[config.mk]
export PLATFORM = ihp-sg13g2
export DESIGN_NAME = fpu_result_txq
export DESIGN_NICKNAME = d
export VERILOG_FILES = /design/src/rtl/fpu_result_txq.sv
export SDC_FILE = /design/constraint.sdc
export NUM_CORES = 1
export LEC_CHECK = 0
export BUFFER_PORTS_ARGS = -buffer_cell sg13g2_buf_1
export CAP_MARGIN = 30
export CORE_MARGIN = 18
export CORE_UTILIZATION = 54
export CTS_CLUSTER_DIAMETER = 40
export DETAILED_ROUTE_END_ITERATION = 7
export GPL_TIMING_DRIVEN = 0
export PLACE_DENSITY = 0.81
export SYNTH_ARGS = -nofsm -noshare
export SYNTH_HDL_FRONTEND = slang
export SYNTH_SLANG_ARGS = --single-unit
[constraint.sdc]
create_clock -name clk -period 1.15 [get_ports clk]
set_input_delay 0 -clock clk [delete_from_list [all_inputs] [get_ports clk]]
set_output_delay 0 -clock clk [all_outputs]
set_load 0.005 [all_outputs]
[src/rtl/fpu_result_txq.sv]
// Queues FPU results and streams each as an MSB-first byte frame; optional XOR checksum byte under FPU_TXQ_CHECKSUM_EN.
// Latency: first byte visible two edges after res_valid into an empty, idle queue; back-to-back frames have no bubble.
// Backpressure: byte outputs hold while byte_ack=0; results arriving while the queue stays full are dropped and set sticky overflow.

module fpu_txq_fifo #(
    parameter int W     = 32,
    parameter int DEPTH = 4,
    parameter int LVL_W = $clog2(DEPTH) + 1
) (
    input  logic             clk,
    input  logic             rst_n,
    input  logic             push_vld,
    input  logic [W-1:0]     push_dat,
    input  logic             pop_rdy,
    output logic [W-1:0]     head_dat,
    output logic             full,
    output logic             empty,
    output logic [LVL_W-1:0] level,
    output logic             drop
);
    localparam int PTR_W = $clog2(DEPTH);

    logic [W-1:0]     mem [DEPTH];
    logic [PTR_W-1:0] wr_ptr;
    logic [PTR_W-1:0] rd_ptr;
    logic [LVL_W-1:0] cnt;
    logic             pop_en;
    logic             push_en;

    assign full     = (cnt == LVL_W'(DEPTH));
    assign empty    = (cnt == '0);
    assign level    = cnt;
    assign head_dat = mem[rd_ptr];
    assign pop_en   = pop_rdy && !empty;
    // A pop on the same edge frees the slot the push needs.
    assign push_en  = push_vld && (!full || pop_en);
    assign drop     = push_vld && full && !pop_en;

    always_ff @(posedge clk or negedge rst_n) begin
        if (!rst_n) begin
            wr_ptr <= '0;
            rd_ptr <= '0;
            cnt    <= '0;
        end else begin
            if (push_en) wr_ptr <= wr_ptr + 1'b1;
            if (pop_en)  rd_ptr <= rd_ptr + 1'b1;
            case ({push_en, pop_en})
                2'b10:   cnt <= cnt + 1'b1;
                2'b01:   cnt <= cnt - 1'b1;
                default: cnt <= cnt;
            endcase
        end
    end

    always_ff @(posedge clk) begin
        if (push_en) mem[wr_ptr] <= push_dat;
    end
endmodule

module fpu_result_txq #(
    parameter int DEPTH = 4,
    parameter int LVL_W = $clog2(DEPTH) + 1
) (
    input  logic             clk,
    input  logic             rst_n,
    input  logic [31:0]      res_data,
    input  logic             res_valid,
    output logic [7:0]       byte_out,
    output logic             byte_valid,
    input  logic             byte_ack,
    output logic             frame_start,
    output logic             fifo_full,
    output logic [LVL_W-1:0] fifo_level,
    output logic             overflow
);
    localparam logic [1:0] ST_IDLE = 2'd0;
    localparam logic [1:0] ST_SEND = 2'd1;
`ifdef FPU_TXQ_CHECKSUM_EN
    localparam logic [1:0] ST_CSUM = 2'd2;
`endif

    logic [1:0]  state, state_n;
    logic [1:0]  idx, idx_n;
    logic [1:0]  idx_dec;
    logic [31:0] shift_word, shift_word_n;
    logic [7:0]  byte_out_n;
    logic        byte_valid_n;
    logic        frame_start_n;
    logic [31:0] head_dat;
    logic        fifo_empty;
    logic        fifo_drop;
    logic        last_ack;
    logic        load;

    fpu_txq_fifo #(
        .W     (32),
        .DEPTH (DEPTH),
        .LVL_W (LVL_W)
    ) u_fifo (
        .clk      (clk),
        .rst_n    (rst_n),
        .push_vld (res_valid),
        .push_dat (res_data),
        .pop_rdy  (load),
        .head_dat (head_dat),
        .full     (fifo_full),
        .empty    (fifo_empty),
        .level    (fifo_level),
        .drop     (fifo_drop)
    );

`ifdef FPU_TXQ_CHECKSUM_EN
    assign last_ack = (state == ST_CSUM) && byte_ack;
`else
    assign last_ack = (state == ST_SEND) && byte_ack && (idx == 2'd0);
`endif
    // Reloading on the final ack gives zero-bubble back-to-back frames.
    assign load    = !fifo_empty && ((state == ST_IDLE) || last_ack);
    assign idx_dec = idx - 2'd1;

    always_comb begin
        state_n       = state;
        idx_n         = idx;
        shift_word_n  = shift_word;
        byte_out_n    = byte_out;
        byte_valid_n  = byte_valid;
        frame_start_n = frame_start;
        if (load) begin
            state_n       = ST_SEND;
            idx_n         = 2'd3;
            shift_word_n  = head_dat;
            byte_out_n    = head_dat[31:24];
            byte_valid_n  = 1'b1;
            frame_start_n = 1'b1;
        end else if (last_ack) begin
            state_n       = ST_IDLE;
            byte_out_n    = 8'h00;
            byte_valid_n  = 1'b0;
            frame_start_n = 1'b0;
        end else if ((state == ST_SEND) && byte_ack) begin
            frame_start_n = 1'b0;
            if (idx != 2'd0) begin
                idx_n      = idx_dec;
                byte_out_n = shift_word[{idx_dec, 3'b000} +: 8];
            end
`ifdef FPU_TXQ_CHECKSUM_EN
            else begin
                state_n    = ST_CSUM;
                byte_out_n = shift_word[31:24] ^ shift_word[23:16]
                           ^ shift_word[15:8]  ^ shift_word[7:0];
            end
`endif
        end
    end

    always_ff @(posedge clk or negedge rst_n) begin
        if (!rst_n) begin
            state       <= ST_IDLE;
            idx         <= 2'd0;
            shift_word  <= 32'h0;
            byte_out    <= 8'h00;
            byte_valid  <= 1'b0;
            frame_start <= 1'b0;
            overflow    <= 1'b0;
        end else begin
            state       <= state_n;
            idx         <= idx_n;
            shift_word  <= shift_word_n;
            byte_out    <= byte_out_n;
            byte_valid  <= byte_valid_n;
            frame_start <= frame_start_n;
            if (fifo_drop) overflow <= 1'b1;
        end
    end
endmodule

; ---- Yosys cells after proc, flatten, opt, wreduce, memory -nomap -nowiden
; Memory sizes are Yosys's and may differ from the RTL's.
; Index checks and enable logic that the tools add are counted.
[classes]
shift = 1
eq_ne = 5
reduce_logical = 24
n_addsub = 5
muxes = 18
[op_table]
columns = op, n
row1 = 8-bit 2-to-1 mux, 4
row2 = 32-bit by 6-bit variable part select with 8-bit output, 1
row3 = 2-bit 2-to-1 mux, 6
row4 = 2-bit nonzero test, 5
row5 = 1-bit logical AND, 7
row6 = 1-bit 2-to-1 mux, 7
row7 = 3-bit case mux with 2 select lines, 1
row8 = 3-bit nonzero test, 2
row9 = "2-bit by 1-bit adder with 2-bit output, second input constant", 2
row10 = "2-bit by 1-bit == test with 1-bit output, second input constant", 2
row11 = 2-bit zero test, 2
row12 = "3-bit by 1-bit adder with 3-bit output, second input constant", 1
row13 = "3-bit == test, second input constant", 1
row14 = 1-bit zero test, 3
row15 = 3-bit zero test, 1
row16 = 3-bit AND reduction, 1
row17 = "3-bit by 1-bit subtractor with 3-bit output, second input constant", 1
row18 = "2-bit == test, second input constant", 1
row19 = 1-bit logical OR, 2
row20 = "2-bit by 1-bit inequality test with 1-bit output, second input constant", 1
row21 = 2-bit AND reduction, 1
row22 = "2-bit by 1-bit subtractor with 2-bit output, second input constant", 1
[totals]
output_inout_bits = 15
ram_bits = 128
wordCells = 64
in_bits = 36
regBits = 54
memories = 1
[memory_table]
columns = name, words, width, rd, rd_clocked_by_memory_dff, write_ports, line_no
row1 = u_fifo.mem, 4, 32, 1, 0, 1, 23  ; logic [W-1:0] mem [DEPTH];

; ---- Longest topological paths before layout
; Gate-level depths: netlist of the first run.
[logic_depth]
ltp_word = 10
ltp_mapped = 9

; ---- Modules after synthesis
; A second synthesis of the first run with hierarchy kept.
[hier_totals]
cells_unflattened = 484
area_unflattened_um2 = 14197.0
[modules_own_cells]
columns = mod, cells_each, area_each_um2, seq_area_each_um2, n_inst
row1 = fpu_txq_fifo, 369, 11280.1, 6613.5, 1
row2 = fpu_result_txq, 115, 2917.0, 1812.6, 1

; ---- Least setup slack after synthesis of the first run
; OpenSTA, ideal clock, no wires.
[synth_timing]
path_type = flip-flop to flip-flop
start = register u_fifo.rd_ptr[0]
end = register shift_word[10]
required_ns = 1.028
t_arrival_ns = 1.120
synth_period_minus_slack_ns = 1.242
path_slack_ns = -0.092
path_buffers = 3
stages_incl_launch_ff = 6
cell_sequence = dfrbpq_1 > buf_2 > buf_4 > buf_2 > mux4_1 > mux2_1
[synth_via]
elab_chain_len = 1
[synth_lines]
columns = element, line_no
row1 = start: declaration, 25  ; logic [PTR_W-1:0] rd_ptr;
row2 = start signal: assignment, 46  ; if (pop_en) rd_ptr <= rd_ptr + 1'b1;
row3 = memory 4 x 32 bit, --
row4 = end signal: assignment, 168  ; shift_word <= shift_word_n;
row5 = end: declaration, 85  ; logic [31:0] shift_word, shift_word_n;
; Every way passes these cells.
; A chain may end at the register's enable or synchronous reset.

; ---- Worst setup path in the final report of the first run
[layout_timing]
start = register idx[0]
end = memory u_fifo.mem[0][22]
[layout_via]
elab_chain_len = 9
[layout_lines]
columns = element, line_no
row1 = start: declaration, 83  ; logic [1:0] idx, idx_n;
row2 = start signal: assignment, 167  ; idx <= idx_n;
row3 = 2-bit zero test, 115  ; assign last_ack = (state == ST_SEND) && byte_ack && (idx == 2'd0);
row4 = 1-bit logical AND, 115
row5 = 1-bit logical OR, 118  ; assign load = !fifo_empty && ((state == ST_IDLE) || last_ack);
row6 = 1-bit logical AND, 118
row7 = 1-bit logical AND, 34  ; assign pop_en = pop_rdy && !empty;
row8 = 1-bit logical OR, 36  ; assign push_en = push_vld && (!full || pop_en);
row9 = 1-bit logical AND, 36
row10 = 1-bit 2-to-1 mux, 56  ; if (push_en) mem[wr_ptr] <= push_dat;
row11 = 1-bit 2-to-1 mux (implied by the code), 56
row12 = end: declaration, 23
; Every way passes these cells.

==> impl_metrics.xml, run 1 <==
<?xml version="1.0" encoding="UTF-8"?>
<metrics>
  <group name="die">
    <metric name="design.die.area" unit="um2">40200</metric>
    <metric name="chipWidth" unit="um">201</metric>
    <metric name="dieHeight" unit="um">201</metric>
    <metric name="io_pins" unit="">51</metric>
    <metric name="placementRows" unit="">43</metric>
    <metric name="tapCellCount" unit="">0</metric>
    <metric name="initial_utilization" unit="%">54.8</metric>
    <metric name="core_region_area" unit="um2">26700</metric>
  </group>
  <group name="sta">
    <metric name="period_share" unit="%">131</metric>
    <metric name="drv_fanout" unit="">1</metric>
    <metric name="slew_headroom" unit="%">89.8</metric>
    <metric name="final-setup-viol-count" unit="">173</metric>
    <metric name="worst_clock_skew" unit="ns">0.00767</metric>
    <metric name="hold-worst-slack" unit="ns">0.0518</metric>
    <metric name="worst_slew_pin_slew" unit="ns">0.257</metric>
    <metric name="maxClockFrequency" unit="GHz">0.663</metric>
    <metric name="hold_viol" unit="">0</metric>
    <metric name="maxSlewViolCount" unit="">0</metric>
    <metric name="setup_ws" unit="ns">-0.358</metric>
    <metric name="finalWorstPathRequiredPeriod" unit="ns">1.51</metric>
    <metric name="rsz0062_at_grt" unit="">true</metric>
  </group>
  <group name="route">
    <metric name="detail_route.wirelength" unit="mm">31.5</metric>
    <metric name="avg_wl_per_cell" unit="um">35.7</metric>
    <metric name="drt_first_iter_violations" unit="">322</metric>
    <metric name="vias_per_cell" unit="">6.35</metric>
    <metric name="drcViolationCount" unit="">0</metric>
    <metric name="total_via_count_in_the_routed_design" unit="">5604</metric>
    <metric name="final_antenna_net_count" unit="">0</metric>
    <metric name="detailedRoute.firstPassIterationCount" unit="">4</metric>
  </group>
  <group name="hold_path">
    <metric name="hold_start" unit="">res_valid</metric>
    <metric name="timing.hold.worst.class" unit="">in2reg</metric>
    <metric name="hold_path_end" unit="">u_fifo.level[0]$_DFFE_PN0P_</metric>
    <metric name="min_delay_path_depth" unit="">5</metric>
  </group>
  <group name="pwr">
    <metric name="worst_ir_drop_vdd" unit="uV">13400</metric>
    <metric name="leakage" unit="nW">635</metric>
    <metric name="total_power" unit="W">0.0311</metric>
    <metric name="powerDensity" unit="nW/um2">1510</metric>
  </group>
  <group name="placed_design">
    <metric name="detailed_placement_hpwl" unit="mm">18.8</metric>
    <metric name="dp_slack" unit="ns">-0.885</metric>
    <metric name="postPlaceCellArea" unit="um2">16200</metric>
    <metric name="io_buffers" unit="">49</metric>
    <metric name="globalplace.congestion" unit="">0.456</metric>
  </group>
  <group name="global_route">
    <metric name="grt_antenna_before_repair" unit="">0</metric>
    <metric name="grt_start_max_net_pins" unit="">17</metric>
    <metric name="grt_pass1_wl" unit="mm">46.0</metric>
    <metric name="grt_remaining_overflow" unit="">0</metric>
    <metric name="first_global_vias" unit="">5839</metric>
    <metric name="grt.total_usage" unit="%">10.4</metric>
  </group>
  <group name="yosys">
    <metric name="post-synth-top-count-cell" unit="">sg13g2_dfrbpq_1</metric>
    <metric name="synthesis.instances" unit="">517</metric>
    <metric name="post_synth_num_cell_types" unit="">24</metric>
    <metric name="synth.area.top_cells" unit="">sg13g2_dfrbpq_1 60%, sg13g2_mux2_1 20%, sg13g2_mux4_1 10%</metric>
    <metric name="ys_seq_elements" unit="">180</metric>
    <metric name="seq_area_frac_synth" unit="%">60.3</metric>
    <metric name="ys_dominant_reg_cell" unit="">sg13g2_dfrbpq_1</metric>
    <metric name="netlist.top_cell.by_area" unit="">sg13g2_dfrbpq_1</metric>
    <metric name="synth-warning-count" unit="">1</metric>
    <metric name="synthesis.area_per_instance" unit="um2">28.3</metric>
    <metric name="synthDominantCellAreaShare" unit="%">60.3</metric>
    <metric name="mappedNetlistArea" unit="um2">14600</metric>
    <metric name="synth_common_cells" unit="">180 x sg13g2_dfrbpq_1, 161 x sg13g2_mux2_1, 40 x sg13g2_mux4_1, 20 x sg13g2_nand2_1, 15 x sg13g2_inv_1</metric>
  </group>
  <group name="critical_path">
    <metric name="arrival" unit="ns">1.76</metric>
    <metric name="worstSetupStartpointType" unit="">flip-flop</metric>
    <metric name="timing.critical_path.required" unit="ns">1.40</metric>
    <metric name="worstPathMaxFanout" unit="">8</metric>
    <metric name="terminus_of_the_critical_flop_to_flop_path" unit="">u_fifo.mem[0][22]$_DFFE_PP_</metric>
    <metric name="r2r_start" unit="">idx[0]$_DFFE_PN0P_</metric>
    <metric name="reg2reg_slack" unit="ns">-0.36</metric>
    <metric name="worst_setup_path_end_kind" unit="">flip-flop</metric>
    <metric name="timing_worst_setup_path_type" unit="">reg2reg</metric>
    <metric name="r2r.worst_path.cells" unit="">10</metric>
  </group>
  <group name="clocking">
    <metric name="cts_htree_levels" unit="">5</metric>
    <metric name="clock_tree.buffer_depth" unit="">3</metric>
    <metric name="cts_tree" unit="">done</metric>
    <metric name="worst_skew_pair.late_latency" unit="ns">0.38</metric>
    <metric name="clkSlewWorstSetupHoldPaths" unit="ns">0.03</metric>
    <metric name="numCtsBuffers" unit="">49</metric>
    <metric name="tritoncts_num_sinks" unit="">180</metric>
    <metric name="clock-root-buffer" unit="">sg13g2_buf_8</metric>
  </group>
  <group name="status">
    <metric name="violations_in_the_final_reports" unit="">fanout limit, setup timing</metric>
    <metric name="outcome" unit="">finished, violations left</metric>
  </group>
  <group name="final_layout">
    <metric name="postLayoutCoreUtil" unit="%">77.2</metric>
    <metric name="post_route_cells_drive_above_1_share" unit="%">18.9</metric>
    <metric name="multi_input_comb_area" unit="um2">5280</metric>
    <metric name="postLayoutCellArea" unit="um2">20600</metric>
    <metric name="flow.area_growth_from_synthesis" unit="%">40.9</metric>
    <metric name="insertedDiodeCount" unit="">0</metric>
    <metric name="final_nets" unit="">909</metric>
    <metric name="sequential_cell_area" unit="um2">8830</metric>
    <metric name="fillCellCount" unit="">795</metric>
  </group>
  <group name="job">
    <metric name="maxCapViolCount" unit="">0</metric>
  </group>
</metrics>
-- placed cells by master (no fill, tap or decap), types with 4 or more instances in the layout --
cell type / instances
sg13g2_dfrbpq_1: 175
sg13g2_mux2_1: 161
sg13g2_tiehi: 128
sg13g2_buf_1: 85
sg13g2_buf_8: 68
sg13g2_buf_16: 52
sg13g2_mux4_1: 40
sg13g2_dlygate4sd3_1: 36
sg13g2_inv_1: 27
sg13g2_buf_2: 16
sg13g2_o21ai_1: 14
sg13g2_nand3_1: 12
sg13g2_nand2_2: 11
sg13g2_nand2_1: 9
sg13g2_buf_4: 7
sg13g2_nand2b_1: 5
sg13g2_xnor2_1: 5
sg13g2_dfrbpq_2: 5
sg13g2_nor2_1: 4
-- flip-flops by register name (all words and copies together) (netlist names), 2 cells and up --
| name | cells |
|---|---|
| idx | 2 |
| u_fifo.rd_ptr | 2 |
| u_fifo.wr_ptr | 2 |
| u_fifo.mem | 128 |
| shift_word | 32 |
| byte_out | 8 |
| u_fifo.level | 3 |
-- metrics by stage --
step	instances	setup TNS, ns
after floorplan	644	-9.33
after global placement	693	-59.93
after detailed placement	728	-87.25
after CTS	870	-34.62
after global routing	883	-58.22
final	883	-44.89
-- what timing repair did --
| action | CTS | global route |
|---|---|---|
| resized for setup | 165 | 26 |
| hold buffers | 36 | 0 |
| setup endpoints to repair | 171 | 193 |
| pin swaps | 12 | 4 |
| setup buffers | 50 | 16 |
| hold endpoints to repair | 133 | 0 |
-- kinds of logic after synthesis --
group	count (synthesis)	share of synthesized area (%)
simple gates	58	3.51
compound gates	19	1.18
flops	180	60.3
buf+inv	52	3.98
xor+xnor	6	0.595
other cells	1	0.0496
mux	201	30.4
-- final cells by class --
type	count	area share (%)
Sequential cell	180	42.8
Tie cell	128	4.51
Timing Repair Buffer	183	15.1
Inverter	15	0.396
Clock inverter	12	0.317
Multi-Input combinational cell	284	25.6
Buffer	32	3.88
Clock buffer	49	7.30
-- worst max-delay path by stage --
| stage | start | endpoint | slack, ns | cells past startpoint |
|---|---|---|---|---|
| floorplan | idx[0]$_DFFE_PN0P_ | u_fifo.mem[3][10]$_DFFE_PP_ | -0.09 | 8 |
| global placement | idx[0]$_DFFE_PN0P_ | u_fifo.mem[3][27]$_DFFE_PP_ | -0.34 | 8 |
| detailed placement | u_fifo.rd_ptr[0]$_DFFE_PN0P_ | shift_word[19]$_DFFE_PN0P_ | -0.88 | 7 |
| CTS | idx[0]$_DFFE_PN0P_ | u_fifo.mem[0][28]$_DFFE_PP_ | -0.29 | 10 |
| global route | idx[0]$_DFFE_PN0P_ | u_fifo.mem[0][22]$_DFFE_PP_ | -0.43 | 10 |
| finish | idx[0]$_DFFE_PN0P_ | u_fifo.mem[0][22]$_DFFE_PP_ | -0.36 | 10 |
-- where the power goes --
group / switching [W] / internal (W)
Combinational: 0.00376 / 0.00685
Clock: 0.00210 / 0.00416
Sequential: 0.00133 / 0.0129
Total: 0.00719 / 0.0239
-- routing by layer --
layer	global-route usage [%]	wire, um	vias up
Metal1	-	-	2678
Metal4	0.475	1780	4
Metal3	14.8	12200	216
Metal2	27.7	17500	2706
Metal5	0	11	-
-- critical path: stages, from the launching register on --
cell and delay [ns]:
sg13g2_dfrbpq_2 0.18, sg13g2_nand2b_2 0.12, sg13g2_o21ai_1 0.12, sg13g2_buf_2 0.11, sg13g2_o21ai_1 0.11, sg13g2_buf_4 0.13, sg13g2_nand3b_1 0.15, sg13g2_buf_8 0.13
sg13g2_buf_8 0.09, sg13g2_buf_16 0.08, sg13g2_mux2_1 0.16
No activity file was read; power rests on OpenSTA's default activity.
==> run 2, diff against run 1 <==
--- a/config.mk
+++ b/config.mk
@@ -7,12 +7,14 @@
 export LEC_CHECK = 0
 export BUFFER_PORTS_ARGS = -buffer_cell sg13g2_buf_1
 export CAP_MARGIN = 30
+export CORE_ASPECT_RATIO = 0.5
 export CORE_MARGIN = 18
 export CORE_UTILIZATION = 54
 export CTS_CLUSTER_DIAMETER = 40
 export DETAILED_ROUTE_END_ITERATION = 7
 export GPL_TIMING_DRIVEN = 0
 export PLACE_DENSITY = 0.81
+export SETUP_SLACK_MARGIN = 0.4
 export SYNTH_ARGS = -nofsm -noshare
 export SYNTH_HDL_FRONTEND = slang
 export SYNTH_SLANG_ARGS = --single-unit
==> run 2 against run 1 <==
Net effect:
- the run ends with hold timing, fanout limit, setup timing unresolved
- via count up 14%
- hold slack got worse by 0.15 ns
- final cell count rose by 3.2%
- combinational power up 16%
- flip-flop and latch count is the same
- worst setup slack worse by 0.079 ns
- routed wire length increased by 26%
- maximum frequency decreased by 5.0%
- clock power up 3%
- cell area up 2.9%
- sequential power about the same
- utilization grew 3.3 points
- highest routed layer unchanged
==> impl_metrics.xml, run 2 (synthesized netlist as in run 1, its figures left out) <==
<?xml version="1.0" encoding="UTF-8"?>
<metrics>
  <group name="sta">
    <metric name="period_share" unit="%">138</metric>
    <metric name="setup_ws" unit="ns">-0.436</metric>
    <metric name="hold_viol" unit="">4</metric>
    <metric name="finalWorstPathRequiredPeriod" unit="ns">1.59</metric>
    <metric name="rsz0062_at_grt" unit="">true</metric>
    <metric name="worst_clock_skew" unit="ns">0.0117</metric>
    <metric name="drv_fanout" unit="">1</metric>
    <metric name="maxSlewViolCount" unit="">0</metric>
    <metric name="hold-worst-slack" unit="ns">-0.0985</metric>
    <metric name="maxClockFrequency" unit="GHz">0.630</metric>
    <metric name="worst_slew_pin_slew" unit="ns">0.310</metric>
    <metric name="final-setup-viol-count" unit="">177</metric>
    <metric name="slew_headroom" unit="%">87.6</metric>
  </group>
  <group name="clocking">
    <metric name="cts_htree_levels" unit="">5</metric>
    <metric name="cts_tree" unit="">done</metric>
    <metric name="clkSlewWorstSetupHoldPaths" unit="ns">0.03</metric>
    <metric name="clock-root-buffer" unit="">sg13g2_buf_8</metric>
    <metric name="worst_skew_pair.late_latency" unit="ns">0.38</metric>
    <metric name="postCtsHoldBufs" unit="">34</metric>
    <metric name="tritoncts_num_sinks" unit="">180</metric>
    <metric name="clock_tree.buffer_depth" unit="">3</metric>
    <metric name="numCtsBuffers" unit="">49</metric>
  </group>
  <group name="final_layout">
    <metric name="fillCellCount" unit="">665</metric>
    <metric name="final_nets" unit="">937</metric>
    <metric name="flow.area_growth_from_synthesis" unit="%">45.0</metric>
    <metric name="layout.cells.most_common" unit="">sg13g2_dfrbpq_1</metric>
    <metric name="post_route_cells_drive_above_1_share" unit="%">21.5</metric>
    <metric name="postLayoutCellArea" unit="um2">21200</metric>
    <metric name="insertedDiodeCount" unit="">0</metric>
    <metric name="sequential_cell_area" unit="um2">8830</metric>
    <metric name="registers.top_by_ff_count" unit="">u_fifo.mem</metric>
    <metric name="largest_register_ffs" unit="">128</metric>
    <metric name="final_cell_mix" unit="">176 x sg13g2_dfrbpq_1, 161 x sg13g2_mux2_1, 128 x sg13g2_tiehi</metric>
    <metric name="reg.largest.list" unit="">u_fifo.mem x128, shift_word x32, byte_out x8</metric>
    <metric name="multi_input_comb_area" unit="um2">5330</metric>
    <metric name="postLayoutCoreUtil" unit="%">80.5</metric>
  </group>
  <group name="route">
    <metric name="final_antenna_net_count" unit="">0</metric>
    <metric name="detail_route.wirelength" unit="mm">39.6</metric>
    <metric name="avg_wl_per_cell" unit="um">43.5</metric>
    <metric name="detailedRoute.firstPassIterationCount" unit="">5</metric>
    <metric name="vias_per_cell" unit="">7.00</metric>
    <metric name="metal3_length" unit="mm">15.6</metric>
    <metric name="metal4_length" unit="mm">3.82</metric>
    <metric name="drt_first_iter_violations" unit="">611</metric>
    <metric name="drcViolationCount" unit="">0</metric>
    <metric name="total_via_count_in_the_routed_design" unit="">6381</metric>
    <metric name="drt-metal2-wl" unit="mm">20.1</metric>
  </group>
  <group name="critical_path">
    <metric name="crit_top_cell" unit="">sg13g2_buf_16</metric>
    <metric name="r2r.worst_path.cells" unit="">11</metric>
    <metric name="worst_setup_path_end_kind" unit="">flip-flop</metric>
    <metric name="worstSetupStartpointType" unit="">flip-flop</metric>
    <metric name="worstPathMaxFanout" unit="">8</metric>
    <metric name="timing_worst_setup_path_type" unit="">reg2reg</metric>
    <metric name="timing.critical_path.required" unit="ns">1.40</metric>
    <metric name="cpLargestDelayFamily" unit="">buffers and inverters</metric>
    <metric name="cp_num_buf_inv" unit="">6</metric>
    <metric name="slowest_delay" unit="ns">0.19</metric>
    <metric name="critical_path_cell_count" unit="">11</metric>
    <metric name="arrival" unit="ns">1.83</metric>
    <metric name="critical_path.slowest_cell" unit="">sg13g2_dfrbpq_1</metric>
    <metric name="crit_chain" unit="">nand2b_2, o21ai_1, buf_2, o21ai_1, buf_4, nor3_2, buf_8, buf_16, buf_16, buf_16, mux2_1</metric>
  </group>
  <group name="status">
    <metric name="violations_in_the_final_reports" unit="">hold timing, fanout limit, setup timing</metric>
    <metric name="outcome" unit="">finished, violations left</metric>
  </group>
  <group name="die">
    <metric name="chipWidth" unit="um">269</metric>
    <metric name="tapCellCount" unit="">0</metric>
    <metric name="io_pins" unit="">51</metric>
    <metric name="dieHeight" unit="um">152</metric>
    <metric name="core_region_area" unit="um2">26300</metric>
    <metric name="initial_utilization" unit="%">55.5</metric>
    <metric name="design.die.area" unit="um2">40900</metric>
    <metric name="placementRows" unit="">30</metric>
  </group>
  <group name="pwr">
    <metric name="leakage" unit="nW">604</metric>
    <metric name="worst_ir_drop_vdd" unit="uV">13500</metric>
    <metric name="powerDensity" unit="nW/um2">1560</metric>
  </group>
  <group name="global_route">
    <metric name="grt.total_usage" unit="%">11.4</metric>
    <metric name="first_global_vias" unit="">6240</metric>
    <metric name="grt_remaining_overflow" unit="">0</metric>
    <metric name="grt_antenna_before_repair" unit="">0</metric>
    <metric name="grt_pass1_wl" unit="mm">52.5</metric>
    <metric name="grt_start_max_net_pins" unit="">17</metric>
  </group>
  <group name="placed_design">
    <metric name="globalplace.congestion" unit="">0.455</metric>
    <metric name="io_buffers" unit="">49</metric>
    <metric name="detailed_placement_hpwl" unit="mm">18.3</metric>
    <metric name="postPlaceCellArea" unit="um2">16400</metric>
  </group>
  <group name="hold_path">
    <metric name="timing.hold.worst.class" unit="">in2reg</metric>
    <metric name="min_delay_path_depth" unit="">2</metric>
  </group>
  <group name="job">
    <metric name="maxCapViolCount" unit="">0</metric>
  </group>
</metrics>
-- run 2: cell types whose count changed in the layout (fill, tap and decap cells not counted), sizes merged --
cell | before | now
dlygate4sd3 | 36 | 34
buf | 228 | 258
-- run 2: report_power, final --
group	total, W	internal [W]	switching, W
clock network	0.00644	0.00416	0.00227
logic	0.0123	0.00760	0.00466
registers	0.0144	0.0129	0.00149
total	0.0331	0.0246	0.00843
-- run 2: layer usage --
layer / track usage [%] / part of all wire, % / vias to the layer above
Metal5: 0 / 0.30 / -
Metal2: 30.1 / 51 / 3173
Metal3: 16.3 / 39 / 457
Metal4: 1.12 / 9.6 / 16
Metal1: - / - / 2735
-- run 2: final cells by class --
cell class,count,area share (%)
Sequential cell,180,41.6
Multi-Input combinational cell,284,25.2
Timing Repair Buffer,206,15.4
Clock buffer,49,7.09
Buffer,37,5.65
Tie cell,128,4.38
Inverter,15,0.419
Clock inverter,12,0.308
-- run 2: through the flow --
stage               total power, W  hold WS, ns  cells  TNS, ns  worst slack [ns]
global route                0.0339       -0.140    911   -67.30            -0.467
floorplan                   0.0199       0.0970    644    -9.26           -0.0912
global placement            0.0214        0.227    693   -49.24            -0.334
CTS                         0.0309       -0.140    887   -20.50            -0.191
finish                      0.0331      -0.0985    911   -63.55            -0.436
detailed placement          0.0219        0.232    730   -76.21            -0.841
-- run 2: worst paths after layout --
| path | end | slack [ns] | from |
|---|---|---|---|
| min in group asynchronous | u_fifo.level[1]$_DFFE_PN0P_ | 0.15 | rst_n |
| max in group asynchronous | shift_word[22]$_DFFE_PN0P_ | 0.61 | rst_n |
| hold / removal | u_fifo.mem[1][27]$_DFFE_PP_ | -0.1 | res_data[27] |
| hold reg to reg | shift_word[31]$_DFFE_PN0P_ | 0.31 | shift_word[31]$_DFFE_PN0P_ |
| setup / recovery | u_fifo.mem[3][27]$_DFFE_PP_ | -0.44 | idx[0]$_DFFE_PN0P_ |
| setup reg to reg | u_fifo.mem[3][27]$_DFFE_PP_ | -0.44 | idx[0]$_DFFE_PN0P_ |
-- run 2: what timing repair did --
item                                   4_1_cts  5_1_grt
setup endpoints to repair                  182      183
setup buffers                               62       24
pin swaps                                   21       15
gates resized for setup                    167       51
endpoints found under the hold margin      132        4
